$ cat src/rtl/reduce_pkg.sv
// Shared types for the reduce_gate_reg block: op encodings and the
// two-state occupancy of the result register.
package reduce_pkg;

   typedef logic [1:0] op_t;

   localparam op_t OP_AND  = 2'd0;
   localparam op_t OP_OR   = 2'd1;
   localparam op_t OP_XOR  = 2'd2;
   localparam op_t OP_NAND = 2'd3;

   typedef enum logic {
      ST_EMPTY = 1'b0,
      ST_FULL  = 1'b1
   } state_t;

endpackage

$ cat src/rtl/reduce_gate_reg_if.sv
// Valid/ready handshake bundle for reduce_gate_reg; master drives the
// input word and out_ready, slave is the reduction unit.
interface reduce_gate_reg_if
   import reduce_pkg::*;
#(
   parameter int N = 3
);

   logic         in_valid;
   logic         in_ready;
   logic [N-1:0] in_data;
   op_t          op;
   logic         out_valid;
   logic         out_ready;
   logic         out_data;
   op_t          out_op;

   modport master (
      output in_valid, in_data, op, out_ready,
      input  in_ready, out_valid, out_data, out_op
   );

   modport slave (
      input  in_valid, in_data, op, out_ready,
      output in_ready, out_valid, out_data, out_op
   );

endinterface

$ cat src/rtl/reduce_core.sv
// Combinational N-input reduction selected by op.
module reduce_core
   import reduce_pkg::*;
#(
   parameter int N = 3
) (
   input  logic [N-1:0] data,
   input  op_t          op,
   output logic         y
);

   always_comb begin
      y = 1'b0;
      case (op)
         OP_AND:  y = &data;
         OP_OR:   y = |data;
         OP_XOR:  y = ^data;
         OP_NAND: y = ~&data;
         default: y = 1'b0;
      endcase
   end

endmodule

$ cat src/rtl/reduce_gate_reg.sv
// Registered N-input reduction with valid/ready on both sides and a
// saturating count of delivered results equal to 1.
//
//   state    | meaning
//   ST_EMPTY | result register holds nothing undelivered (out_valid=0)
//   ST_FULL  | result register holds an undelivered result (out_valid=1)
module reduce_gate_reg
   import reduce_pkg::*;
#(
   parameter int N     = 3,
   parameter int CNT_W = 8
) (
   input  logic             clk,
   input  logic             rst_n,
   reduce_gate_reg_if.slave bus,
   input  logic             clr_cnt,
   output logic [CNT_W-1:0] hit_cnt
);

   localparam logic [CNT_W-1:0] CNT_MAX = '1;

   state_t state_q;
   state_t state_d;
   logic   accept;
   logic   deliver;
   logic   y;
   logic   data_q;
   op_t    op_q;

   assign bus.out_valid = (state_q == ST_FULL);
   assign bus.in_ready  = !bus.out_valid || bus.out_ready;
   assign bus.out_data  = data_q;
   assign bus.out_op    = op_q;

   assign accept  = bus.in_valid && bus.in_ready;
   assign deliver = bus.out_valid && bus.out_ready;

   reduce_core #(.N(N)) u_core (
      .data (bus.in_data),
      .op   (bus.op),
      .y    (y)
   );

   always_ff @(posedge clk or negedge rst_n) begin
      if (!rst_n) state_q <= ST_EMPTY;
      else        state_q <= state_d;
   end

   always_comb begin
      state_d = state_q;
      case (state_q)
         ST_EMPTY: if (accept) state_d = ST_FULL;
         ST_FULL:  if (deliver && !accept) state_d = ST_EMPTY;
         default:  state_d = ST_EMPTY;
      endcase
   end

   // Result register only loads on accept, so a stall or a plain deliver
   // leaves the last result visible.
   always_ff @(posedge clk or negedge rst_n) begin
      if (!rst_n) begin
         data_q <= 1'b0;
         op_q   <= OP_AND;
      end else if (accept) begin
         data_q <= y;
         op_q   <= bus.op;
      end
   end

   always_ff @(posedge clk or negedge rst_n) begin
      if (!rst_n)
         hit_cnt <= '0;
      else if (clr_cnt)
         hit_cnt <= '0;
      else if (deliver && data_q && (hit_cnt != CNT_MAX))
         hit_cnt <= hit_cnt + CNT_W'(1);
   end

endmodule

$ cat src/flat_wrapper.sv
// flat-port wrapper written by rule: the top's interface ports become plain ports
module reduce_gate_reg_flat import reduce_pkg::*;
#(
   parameter int N     = 3,
   parameter int CNT_W = 8
)
  (clk, rst_n, clr_cnt, hit_cnt, bus_in_valid, bus_in_data, bus_op, bus_out_ready, bus_in_ready, bus_out_valid, bus_out_data, bus_out_op);
  reduce_gate_reg_if #(.N(N)) bus_i ();
  input  logic clk;
  input  logic rst_n;
  input  logic clr_cnt;
  output logic [CNT_W-1:0] hit_cnt;
  input wire logic [$bits(bus_i.in_valid)-1:0] bus_in_valid;
  input wire logic [$bits(bus_i.in_data)-1:0] bus_in_data;
  input wire logic [$bits(bus_i.op)-1:0] bus_op;
  input wire logic [$bits(bus_i.out_ready)-1:0] bus_out_ready;
  output wire logic [$bits(bus_i.in_ready)-1:0] bus_in_ready;
  output wire logic [$bits(bus_i.out_valid)-1:0] bus_out_valid;
  output wire logic [$bits(bus_i.out_data)-1:0] bus_out_data;
  output wire logic [$bits(bus_i.out_op)-1:0] bus_out_op;
  assign bus_i.in_valid = bus_in_valid;
  assign bus_i.in_data = bus_in_data;
  assign bus_i.op = bus_op;
  assign bus_i.out_ready = bus_out_ready;
  assign bus_in_ready = bus_i.in_ready;
  assign bus_out_valid = bus_i.out_valid;
  assign bus_out_data = bus_i.out_data;
  assign bus_out_op = bus_i.out_op;
  reduce_gate_reg #(.N(N), .CNT_W(CNT_W)) u_core (.clk(clk), .rst_n(rst_n), .bus(bus_i), .clr_cnt(clr_cnt), .hit_cnt(hit_cnt));
endmodule
$ cat config.mk
export PLATFORM = ihp-sg13g2
export DESIGN_NAME = reduce_gate_reg_flat
export DESIGN_NICKNAME = d
export VERILOG_FILES = /design/src/rtl/reduce_pkg.sv /design/src/rtl/reduce_gate_reg_if.sv /design/src/rtl/reduce_core.sv /design/src/rtl/reduce_gate_reg.sv /design/src/flat_wrapper.sv
export SDC_FILE = /design/constraint.sdc
export NUM_CORES = 1
export LEC_CHECK = 0
export BUFFER_PORTS_ARGS = -buffer_cell sg13g2_buf_2
export CAP_MARGIN = 10
export CORE_AREA = 18 18 81 84
export CTS_CLUSTER_SIZE = 4
export DETAILED_ROUTE_END_ITERATION = 8
export DIE_AREA = 0 0 99 102
export PLACE_DENSITY = 0.49
export SYNTH_ARGS = -nofsm -noshare
export SYNTH_HDL_FRONTEND = slang
export SYNTH_SLANG_ARGS = --single-unit
$ cat constraint.sdc
create_clock -name clk -period 1.1 [get_ports clk]
set_input_delay 0.055 -clock clk [delete_from_list [all_inputs] [get_ports clk]]
set_output_delay 0.055 -clock clk [all_outputs]
set_load 0.005 [all_outputs]
==> metrics.cfg, run 1 <==
[status]
status = completed

[worst_setup_path]
r2r-end = u_core.hit_cnt[1]
max_stage_delay_ns = 0.23
r2r-start = u_core.hit_cnt[0]
start_kind = flip-flop
critPathRequiredTime_ns = 1.15
cp.arrival_ns = 0.99
worstSetupStartpoint = u_core.hit_cnt[0]
path_max_fanout = 5
r2r_cells = 4
endpoint_kind = flip-flop
crit_type = flip-flop to flip-flop
r2r_slack_ns = 0.16
crit_path_end = u_core.hit_cnt[1]
path_cells = nand3_1 -> nor3_1 -> or3_2 -> a21oi_1
slowest_stage = dfrbpq_1

[sta]
relSlewSlack_pct = 92.41
worst_slew_pin_slew_ns = 0.1903
min_period_ns = 0.9380
finalHoldViolCount = 0
fin_setup_tns_ns = 0
setup_viol = 0
maxSlewViolCount = 0
post-route-period-util_pct = 85.27
fmax_ghz = 1.066
holdWs_ns = 0.04188
rsz0062_at_grt = no
drv_fanout = 0
finClkSkew_ns = 0.003330

[clocking]
clkTransAtPathRegs_ns = 0.06
postCtsSetupBuffers = 0
clk_latency_ns = 0.17
cts_buffers = 3
cts.sinks = 12
cts_max_level = 1
postCtsHoldBufs = 0
cts_buffer_depth = 2
cts-resized-gates = 0
root_buffer = buf_2
cts_tree = done

[drt]
first_iter_violations = 16
vias = 553
wire_per_inst_um = 23.17
postRouteAntennaNets = 0
drc = 0
avgViaCountPerCell = 5.760
drt-total-wl_mm = 2.224
dr.pass1.iters = 4

[die]
taps = 0
start_util_pct = 28.73
die_w_um = 99
core_um2 = 4010
die_height_um = 102
ios = 23
core.rowCount = 17
die_area_um2 = 10100

[synth]
ys_types = 19
yosysWarnings = 1
synth_area_um2 = 1152
synthTopCellsByArea = dfrbpq_1, nor3_1, a21oi_1, mux2_1, nand3_1
synth.yosys.seq_area_share_pct = 51.02
yosys.area.top_type = dfrbpq_1
yosysTopAreaCellShare_pct = 51.02
synthFlopType = dfrbpq_1
syn-num-nets = 80
synth_commonest_cells = dfrbpq_1, nor2_1, nor3_1, a21oi_1, nand3_1
post-synth-top-count-cell = dfrbpq_1
yosys_register_bits = 12
netlist_instances = 70
synth_area_per_cell_um2 = 16.46

[placed_design]
place_area_um2 = 1359
gp_congestion = 0.4890
dp_hpwl_mm = 1.753
numPortBuffers = 22

[global_routing]
grt_usage_pct = 3.150
antenna_found_initial = 0
grt_pass1_wl_mm = 3.348
grt_max_degree = 9
gr-total-overflow = 0
grt_pass1_vias = 550

[cells_and_area]
fill_cells = 271
drive_gt1_share_pct = 28.13
postLayoutCellArea_um2 = 1386
fin_nets = 108
diodes = 0
area_growth_pct = 20.31
utilization_pct = 34.57

[run]
maxCapViolCount = 0

[power]
total_leakage_power_uw = 0.1685
peakVddDrop_uv = 2063
finalPower_uw = 848.8
power_density_nw_per_um2 = 612.4

[min_path]
hold_class = primary input to flip-flop

[kinds of logic (layout without fill, tap and decap cells)]
logic type | Yosys count | count (layout) | synth area share (%)
buffers and inverters | 4 | 30 | 1.890
AO/OA/AOI/OAI | 11 | 11 | 9.921
AND/OR/NAND/NOR | 40 | 40 | 32.44
flip-flops | 12 | 12 | 51.02
multiplexers | 3 | 3 | 4.724
[per-stage QoR]
stage          worst slack [ns]  std cells
2_1_floorplan            0.2654         70
3_3_place_gp             0.2163         93
3_5_place_dp             0.1829         93
4_1_cts                  0.1661         96
5_1_grt                 0.09183         96
6_report                 0.1621         96
[final cells by class]
| cell class | instances | area (µm²) | share of cell area (%) |
|---|---|---|---|
| timing repair buffer | 23 | 206.8 | 14.92 |
| inverter | 4 | 21.77 | 1.571 |
| sequential | 12 | 587.9 | 42.41 |
| multi-input combinational | 54 | 542.5 | 39.14 |
| clock buffer | 3 | 27.22 | 1.963 |
[routing by layer]
metal,GRT usage (%),vias to the layer above,wire (µm)
Metal1,-,314,-
Metal2,8.181,237,1288
Metal3,4.757,2,925
Metal4,0,0,10
Metal5,0,-,0
[worst min-delay path by stage]
stage	startpoint	end	slack, ns	cells after the start
2_1_floorplan	clr_cnt	u_core.hit_cnt[1]	0.11	1
3_3_place_gp	bus_in_valid	u_core.bus.out_valid	0.22	2
3_5_place_dp	bus_in_valid	u_core.bus.out_valid	0.22	2
4_1_cts	bus_in_valid	u_core.bus.out_valid	0.04	2
5_1_grt	bus_in_valid	u_core.bus.out_valid	0.03	2
6_report	bus_in_valid	u_core.bus.out_valid	0.04	2
[cells in the final DEF (no fill, tap or decap), types with 2 or more instances in the layout]
| cell | count |
|---|---|
| inv_1 | 4 |
| o21ai_1 | 2 |
| and3_1 | 3 |
| nor3_1 | 7 |
| nor2_1 | 7 |
| a221oi_1 | 2 |
| nand2b_1 | 4 |
| and4_1 | 2 |
| a21oi_1 | 6 |
| nand3_1 | 6 |
| nand4_1 | 2 |
| buf_2 | 25 |
| nand2_1 | 5 |
| dfrbpq_1 | 12 |
| mux2_1 | 3 |
[power breakdown]
group	switching [µW]	internal, µW
clock network	86.7	54.6
registers	11.9	612
logic	38.5	45.1
[registers in the layout (all words and copies together) (netlist names)]
register,cells
u_core.bus.out_op,2
u_core.hit_cnt,8
u_core.bus.out_valid,1
u_core.bus.out_data,1
[critical path, delay by kind of cell (launching register included)]
| kind | cells | cell delay (ns) |
|---|---|---|
| AND/OR/NAND/NOR | 3 | 0.53 |
| AO/OA/AOI/OAI | 1 | 0.06 |
| flip-flops | 1 | 0.23 |
Note: power is estimated with default switching activity, not from simulation.
==> run 2, diff against run 1 <==
- ABC_AREA: default -> 1
- PLACE_DENSITY: 0.49 -> 0.5
==> metrics.cfg, run 2 <==
[clocking]
cts.sinks = 12  ; unchanged
cts_buffer_depth = 2  ; unchanged
clk_latency_ns = 0.17  ; about the same
clkTransAtPathRegs_ns = 0.07  ; about the same
root_buffer = buf_2
postCtsSetupBuffers = 0  ; unchanged
cts-resized-gates = 0  ; unchanged
postCtsHoldBufs = 0  ; unchanged
cts_buffers = 3  ; unchanged
cts_max_level = 1  ; unchanged
cts_tree = done

[placed_design]
dp_hpwl_mm = 1.913  ; +9.2%
numPortBuffers = 22  ; unchanged
gp_congestion = 0.4911  ; +0.43%

[global_routing]
antenna_found_initial = 0  ; unchanged
gr-total-overflow = 0  ; unchanged
grt_util_metal3_pct = 5.500  ; +0.74 points
grt_max_degree = 8  ; -1
grt_pass1_wl_mm = 3.902  ; +17%
grt_pass1_vias = 633  ; +15%
grt_busiest_layer = Metal2
metal4_usage_pct = 0  ; unchanged
use_metal2_pct = 8.980  ; +0.80 points
grt_usage_pct = 3.536  ; +0.39 points

[min_path]
min_from = bus_in_valid
hold_class = primary input to flip-flop

[worst_setup_path]
cp.arrival_ns = 1.07  ; +0.08 ns
start_kind = flip-flop
path_max_fanout = 5  ; unchanged
crit_type = flip-flop to flip-flop
critPathRequiredTime_ns = 1.16  ; about the same
worstSetupStartpoint = u_core.hit_cnt[2]
r2r-start = u_core.hit_cnt[2]
endpoint_kind = flip-flop
r2r_slack_ns = 0.09  ; -0.07 ns

[cells_and_area]
diodes = 0  ; unchanged
multi_input_area_um2 = 538.9  ; -0.67%
area_growth_pct = 20.90
fill_cells = 284  ; +4.8%
seqCellArea_um2 = 591.5  ; +0.62%
largest_register_ffs = 8  ; unchanged
layout_common_cells = buf_2, nand2_1, inv_1, nor2_1, dfrbpq_1
fin_nets = 127  ; +18%
final_common_cell = buf_2
regMostFlops = u_core.hit_cnt
drive_gt1_share_pct = 29.57  ; +1.4 points

[power]
peakVddDrop_uv = 2647  ; +28%
power_density_nw_per_um2 = 596.1  ; -2.6%
total_leakage_power_uw = 0.1608  ; -4.6%

[die]
core_um2 = 4010  ; unchanged
die_w_um = 99  ; unchanged
die_height_um = 102  ; unchanged
ios = 23  ; unchanged
start_util_pct = 30.09  ; +1.4 points
die_area_um2 = 10100  ; unchanged
core.rowCount = 17  ; unchanged
taps = 0  ; unchanged

[sta]
post-route-period-util_pct = 91.74  ; +6.5 points
maxSlewViolCount = 0  ; unchanged
worst_slew_pin_slew_ns = 0.2064  ; +0.01609 ns
relSlewSlack_pct = 91.77  ; -0.64 points
fin_setup_tns_ns = 0  ; unchanged
drv_fanout = 0  ; unchanged
min_period_ns = 1.009  ; +0.07119 ns
finalHoldViolCount = 0  ; unchanged
fmax_ghz = 0.9909  ; -7.1%
setup_viol = 0  ; unchanged
finClkSkew_ns = 0.004142  ; +0.0008117 ns
holdWs_ns = 0.04466  ; +0.002783 ns
rsz0062_at_grt = no

[synth]
synth_area_um2 = 1207  ; +4.7%
synthTopCellsByArea = dfrbpq_1, nand2_1, nor2_1, nand3_1, inv_1
yosys_register_bits = 12  ; unchanged
synth_area_per_cell_um2 = 13.87  ; -16%
yosysTopAreaCellShare_pct = 48.72  ; -2.3 points
post-synth-top-count-cell = nand2_1
syn-num-nets = 97  ; +21%
synth.yosys.seq_area_share_pct = 48.72  ; -2.3 points
ys_types = 15  ; -4
yosys.area.top_type = dfrbpq_1
netlist_instances = 87  ; +24%
yosysWarnings = 1  ; unchanged
synthFlopType = dfrbpq_1
synth_commonest_cells = nand2_1, dfrbpq_1, inv_1, nor2_1, nand3_1

[drt]
dr_wl_metal3_mm = 1.072  ; +16%
drt-total-wl_mm = 2.355  ; +5.9%
detailroute.wirelength.metal4_um = 56  ; +460%
dr.pass1.iters = 4  ; unchanged
vias = 622  ; +12%
metal2_length_mm = 1.227  ; -4.7%
wire_per_inst_um = 20.48  ; -12%
avgViaCountPerCell = 5.409  ; -6.1%
postRouteAntennaNets = 0  ; unchanged
drc = 0  ; unchanged
first_iter_violations = 70  ; +54

[run]
maxCapViolCount = 0  ; unchanged

[status]
status = completed

## run 2: cells by family (layout without fill, tap and decap cells)
family	count (synthesis)	count (layout)	share of synthesized area, %
compound gates	8	8	6.162
mux	1	1	1.504
flops	12	12	48.72
simple gates	52	52	36.99
buf+inv	14	42	6.617
## run 2: final timing paths
| check | to | depth (start not counted) |
|---|---|---|
| setup / recovery | u_core.hit_cnt[6] | 7 |
| hold / removal | u_core.bus.out_valid | 2 |
| setup reg to reg | u_core.hit_cnt[6] | 7 |
| hold reg to reg | u_core.bus.out_op[1] | 2 |
| max in group asynchronous | u_core.hit_cnt[6] | 2 |
| min in group asynchronous | u_core.hit_cnt[3] | 1 |
## run 2: critical path: stages, from the launching register on
cell	delay, ns
dfrbpq_1	0.25
nand3_1	0.14
nor3_2	0.15
nand2_1	0.07
nor2_1	0.09
nand2_1	0.09
nor2_1	0.07
nor2_1	0.04
## run 2: stage by stage
stage	std cells	utilization, %	area (µm²)	setup slack, ns	power [µW]
6_report	115	36.38	1459	0.09086	869.6
5_1_grt	115	36.38	1459	0.01106	910.2
4_1_cts	115	36.29	1455	0.07663	876.3
3_3_place_gp	112	35.61	1428	0.09285	740.3
2_1_floorplan	87	-	1207	0.1968	683.7
3_5_place_dp	112	35.61	1428	0.09561	740.2
## run 2: cell type report
| class | instances | area share, % |
|---|---|---|
| sequential | 12 | 40.55 |
| multi-input combinational | 61 | 36.94 |
| timing repair buffer | 25 | 15.17 |
| inverter | 14 | 5.473 |
| clock buffer | 3 | 1.866 |
## run 2: report_power, final
part           switching, µW  internal, µW  total, µW
Sequential              16.8           618        634
Combinational           50.3          44.9       95.2
Clock                   85.4          54.6        140
Total                    152           717        870
## run 2: routing by layer
| metal | part of all wire [%] | up-vias |
|---|---|---|
| Metal1 | - | 352 |
| Metal2 | 52 | 260 |
| Metal3 | 46 | 10 |
| Metal4 | 2.4 | 0 |
| Metal5 | 0 | - |
==> run 3, diff against run 2 <==
- SETUP_SLACK_MARGIN: default -> 0.5
==> metrics.cfg, run 3 (synthesized netlist as in run 2, its figures left out) <==
[worst_setup_path]
max_stage_delay_ns = 0.21  ; -0.04 ns
path_cells = nand2_2 -> nor3_2 -> nand4_1 -> nand2_2 -> nand2_2 -> nand2_1 -> nand2_1
endpoint_kind = flip-flop
critPathRequiredTime_ns = 1.15  ; about the same
worstSetupStartpoint = u_core.hit_cnt[0]
r2r-start = u_core.hit_cnt[0]
crit_top_cell = nand2_2
path_max_fanout = 6  ; +1
crit_type = flip-flop to flip-flop
cp.arrival_ns = 1.01  ; -0.06 ns
slowest_stage = dfrbpq_2
start_kind = flip-flop

[drt]
drc = 0  ; unchanged
avgViaCountPerCell = 5.404  ; about the same
drt-total-wl_mm = 2.777  ; +18%
vias = 735  ; +18%
first_iter_violations = 48  ; -31%
dr.pass1.iters = 4  ; unchanged
postRouteAntennaNets = 0  ; unchanged
wire_per_inst_um = 20.42  ; -0.29%

[sta]
worst_slew_pin_slew_ns = 0.2150  ; +0.008622 ns
post-route-period-util_pct = 86.63  ; -5.1 points
rsz0062_at_grt = yes
finClkSkew_ns = 0.01030  ; +0.006156 ns
fmax_ghz = 1.049  ; +5.9%
maxSlewViolCount = 0  ; unchanged
drv_fanout = 0  ; unchanged
relSlewSlack_pct = 91.42  ; -0.34 points
fin_setup_tns_ns = 0  ; unchanged
min_period_ns = 0.9529  ; -0.05626 ns
finalHoldViolCount = 0  ; unchanged
setup_viol = 0  ; unchanged

[global_routing]
grt_max_degree = 9  ; +1
grt_usage_pct = 3.974  ; +0.44 points
grt_busiest_layer = Metal2
antenna_found_initial = 0  ; unchanged
use_metal2_pct = 10.16  ; +1.2 points
gr-total-overflow = 0  ; unchanged
grt_pass1_vias = 711  ; +12%
grt_pass1_wl_mm = 4.377  ; +12%
grt_util_metal3_pct = 6.132  ; +0.63 points
metal4_usage_pct = 0  ; unchanged

[cells_and_area]
diodes = 0  ; unchanged
regMostFlops = u_core.hit_cnt
final_common_cell = buf_2
layout_common_cells = buf_2, buf_1, nand2_1, inv_1, nor2_1
utilization_pct = 42.49  ; +6.1 points
fill_cells = 278  ; -2.1%
drive_gt1_share_pct = 41.18  ; +12 points
area_growth_pct = 41.20
largest_register_ffs = 8  ; unchanged
fin_nets = 147  ; +16%

[power]
total_leakage_power_uw = 0.1479  ; -8.0%
power_density_nw_per_um2 = 538.9  ; -9.6%
peakVddDrop_uv = 2185  ; -17%

[clocking]
clk_latency_ns = 0.17  ; about the same
postCtsHoldBufs = 0  ; unchanged
cts_buffers = 3  ; unchanged
clkTransAtPathRegs_ns = 0.07  ; about the same
cts_tree = done
cts_max_level = 1  ; unchanged
cts.sinks = 12  ; unchanged
cts_buffer_depth = 2  ; unchanged
root_buffer = buf_2

[placed_design]
gp_congestion = 0.5084  ; +3.5%
numPortBuffers = 22  ; unchanged
dp_hpwl_mm = 2.032  ; +6.2%

[run]
maxCapViolCount = 0  ; unchanged

[min_path]
min_from = bus_in_valid
hold_class = primary input to flip-flop

[die]
die_w_um = 99  ; unchanged
core_um2 = 4010  ; unchanged
ios = 23  ; unchanged
die_area_um2 = 10100  ; unchanged
core.rowCount = 17  ; unchanged
start_util_pct = 30.09  ; unchanged
taps = 0  ; unchanged
die_height_um = 102  ; unchanged

[status]
status = completed

-- run 3: cell count changes in the layout (fill, tap and decap cells not counted), sizes merged --
| cell | previous run | this run |
|---|---|---|
| buf | 28 | 49 |
-- run 3: power breakdown --
group          internal (µW)  switching, µW
Sequential               620           11.6
Combinational           71.2           65.3
Clock                   64.6           85.6
-- run 3: area by class of cell --
class	instances	area, µm²	share of cell area, %
multi-input cells	61	578.8	33.97
repair buffers	45	408.2	23.96
inverters	14	79.83	4.686
clock buffers	4	34.47	2.023
flip-flops and latches	12	602.4	35.36
-- run 3: final timing paths --
path	endpoint	slack (ns)	depth (start not counted)
worst max-delay path	u_core.hit_cnt[3]	0.15	7
worst min-delay path	u_core.bus.out_valid	0.05	2
worst max register to register	u_core.hit_cnt[3]	0.15	7
worst min register to register	u_core.bus.out_op[1]	0.29	2
max in group asynchronous	u_core.hit_cnt[1]	0.72	2
min in group asynchronous	u_core.hit_cnt[7]	0.09	1
-- run 3: metal layers --
layer	wire, µm	vias to the layer above	share of wire, %
Metal1	-	389	-
Metal2	1493	327	54
Metal3	1207	19	43
Metal4	76	0	2.7
Metal5	0	-	0
-- run 3: worst max-delay path: cells and delay by family, from the launching register on --
family / cells / cell delay [ns]
simple gates: 7 / 0.62
flops: 1 / 0.21
-- run 3: repair_timing --
item                       4_1_cts  5_1_grt
setup endpoints to repair       12       19
setup buffers                   12        8
pin swaps                        7        4
resized for setup                4       15
-- run 3: metrics by stage --
stage / instances / hold WS [ns] / worst slack (ns) / total power [µW] / area, µm²
6_report: 136 / 0.04553 / 0.1471 / 918.1 / 1704
5_1_grt: 136 / 0.02942 / 0.05337 / 966.1 / 1704
4_1_cts: 128 / 0.03535 / 0.1846 / 904.5 / 1579
3_5_place_dp: 112 / 0.2322 / 0.09575 / 744.8 / 1446
3_3_place_gp: 112 / 0.2290 / 0.1440 / 743.5 / 1446
2_1_floorplan: 87 / 0.1077 / 0.2073 / 687.4 / 1225
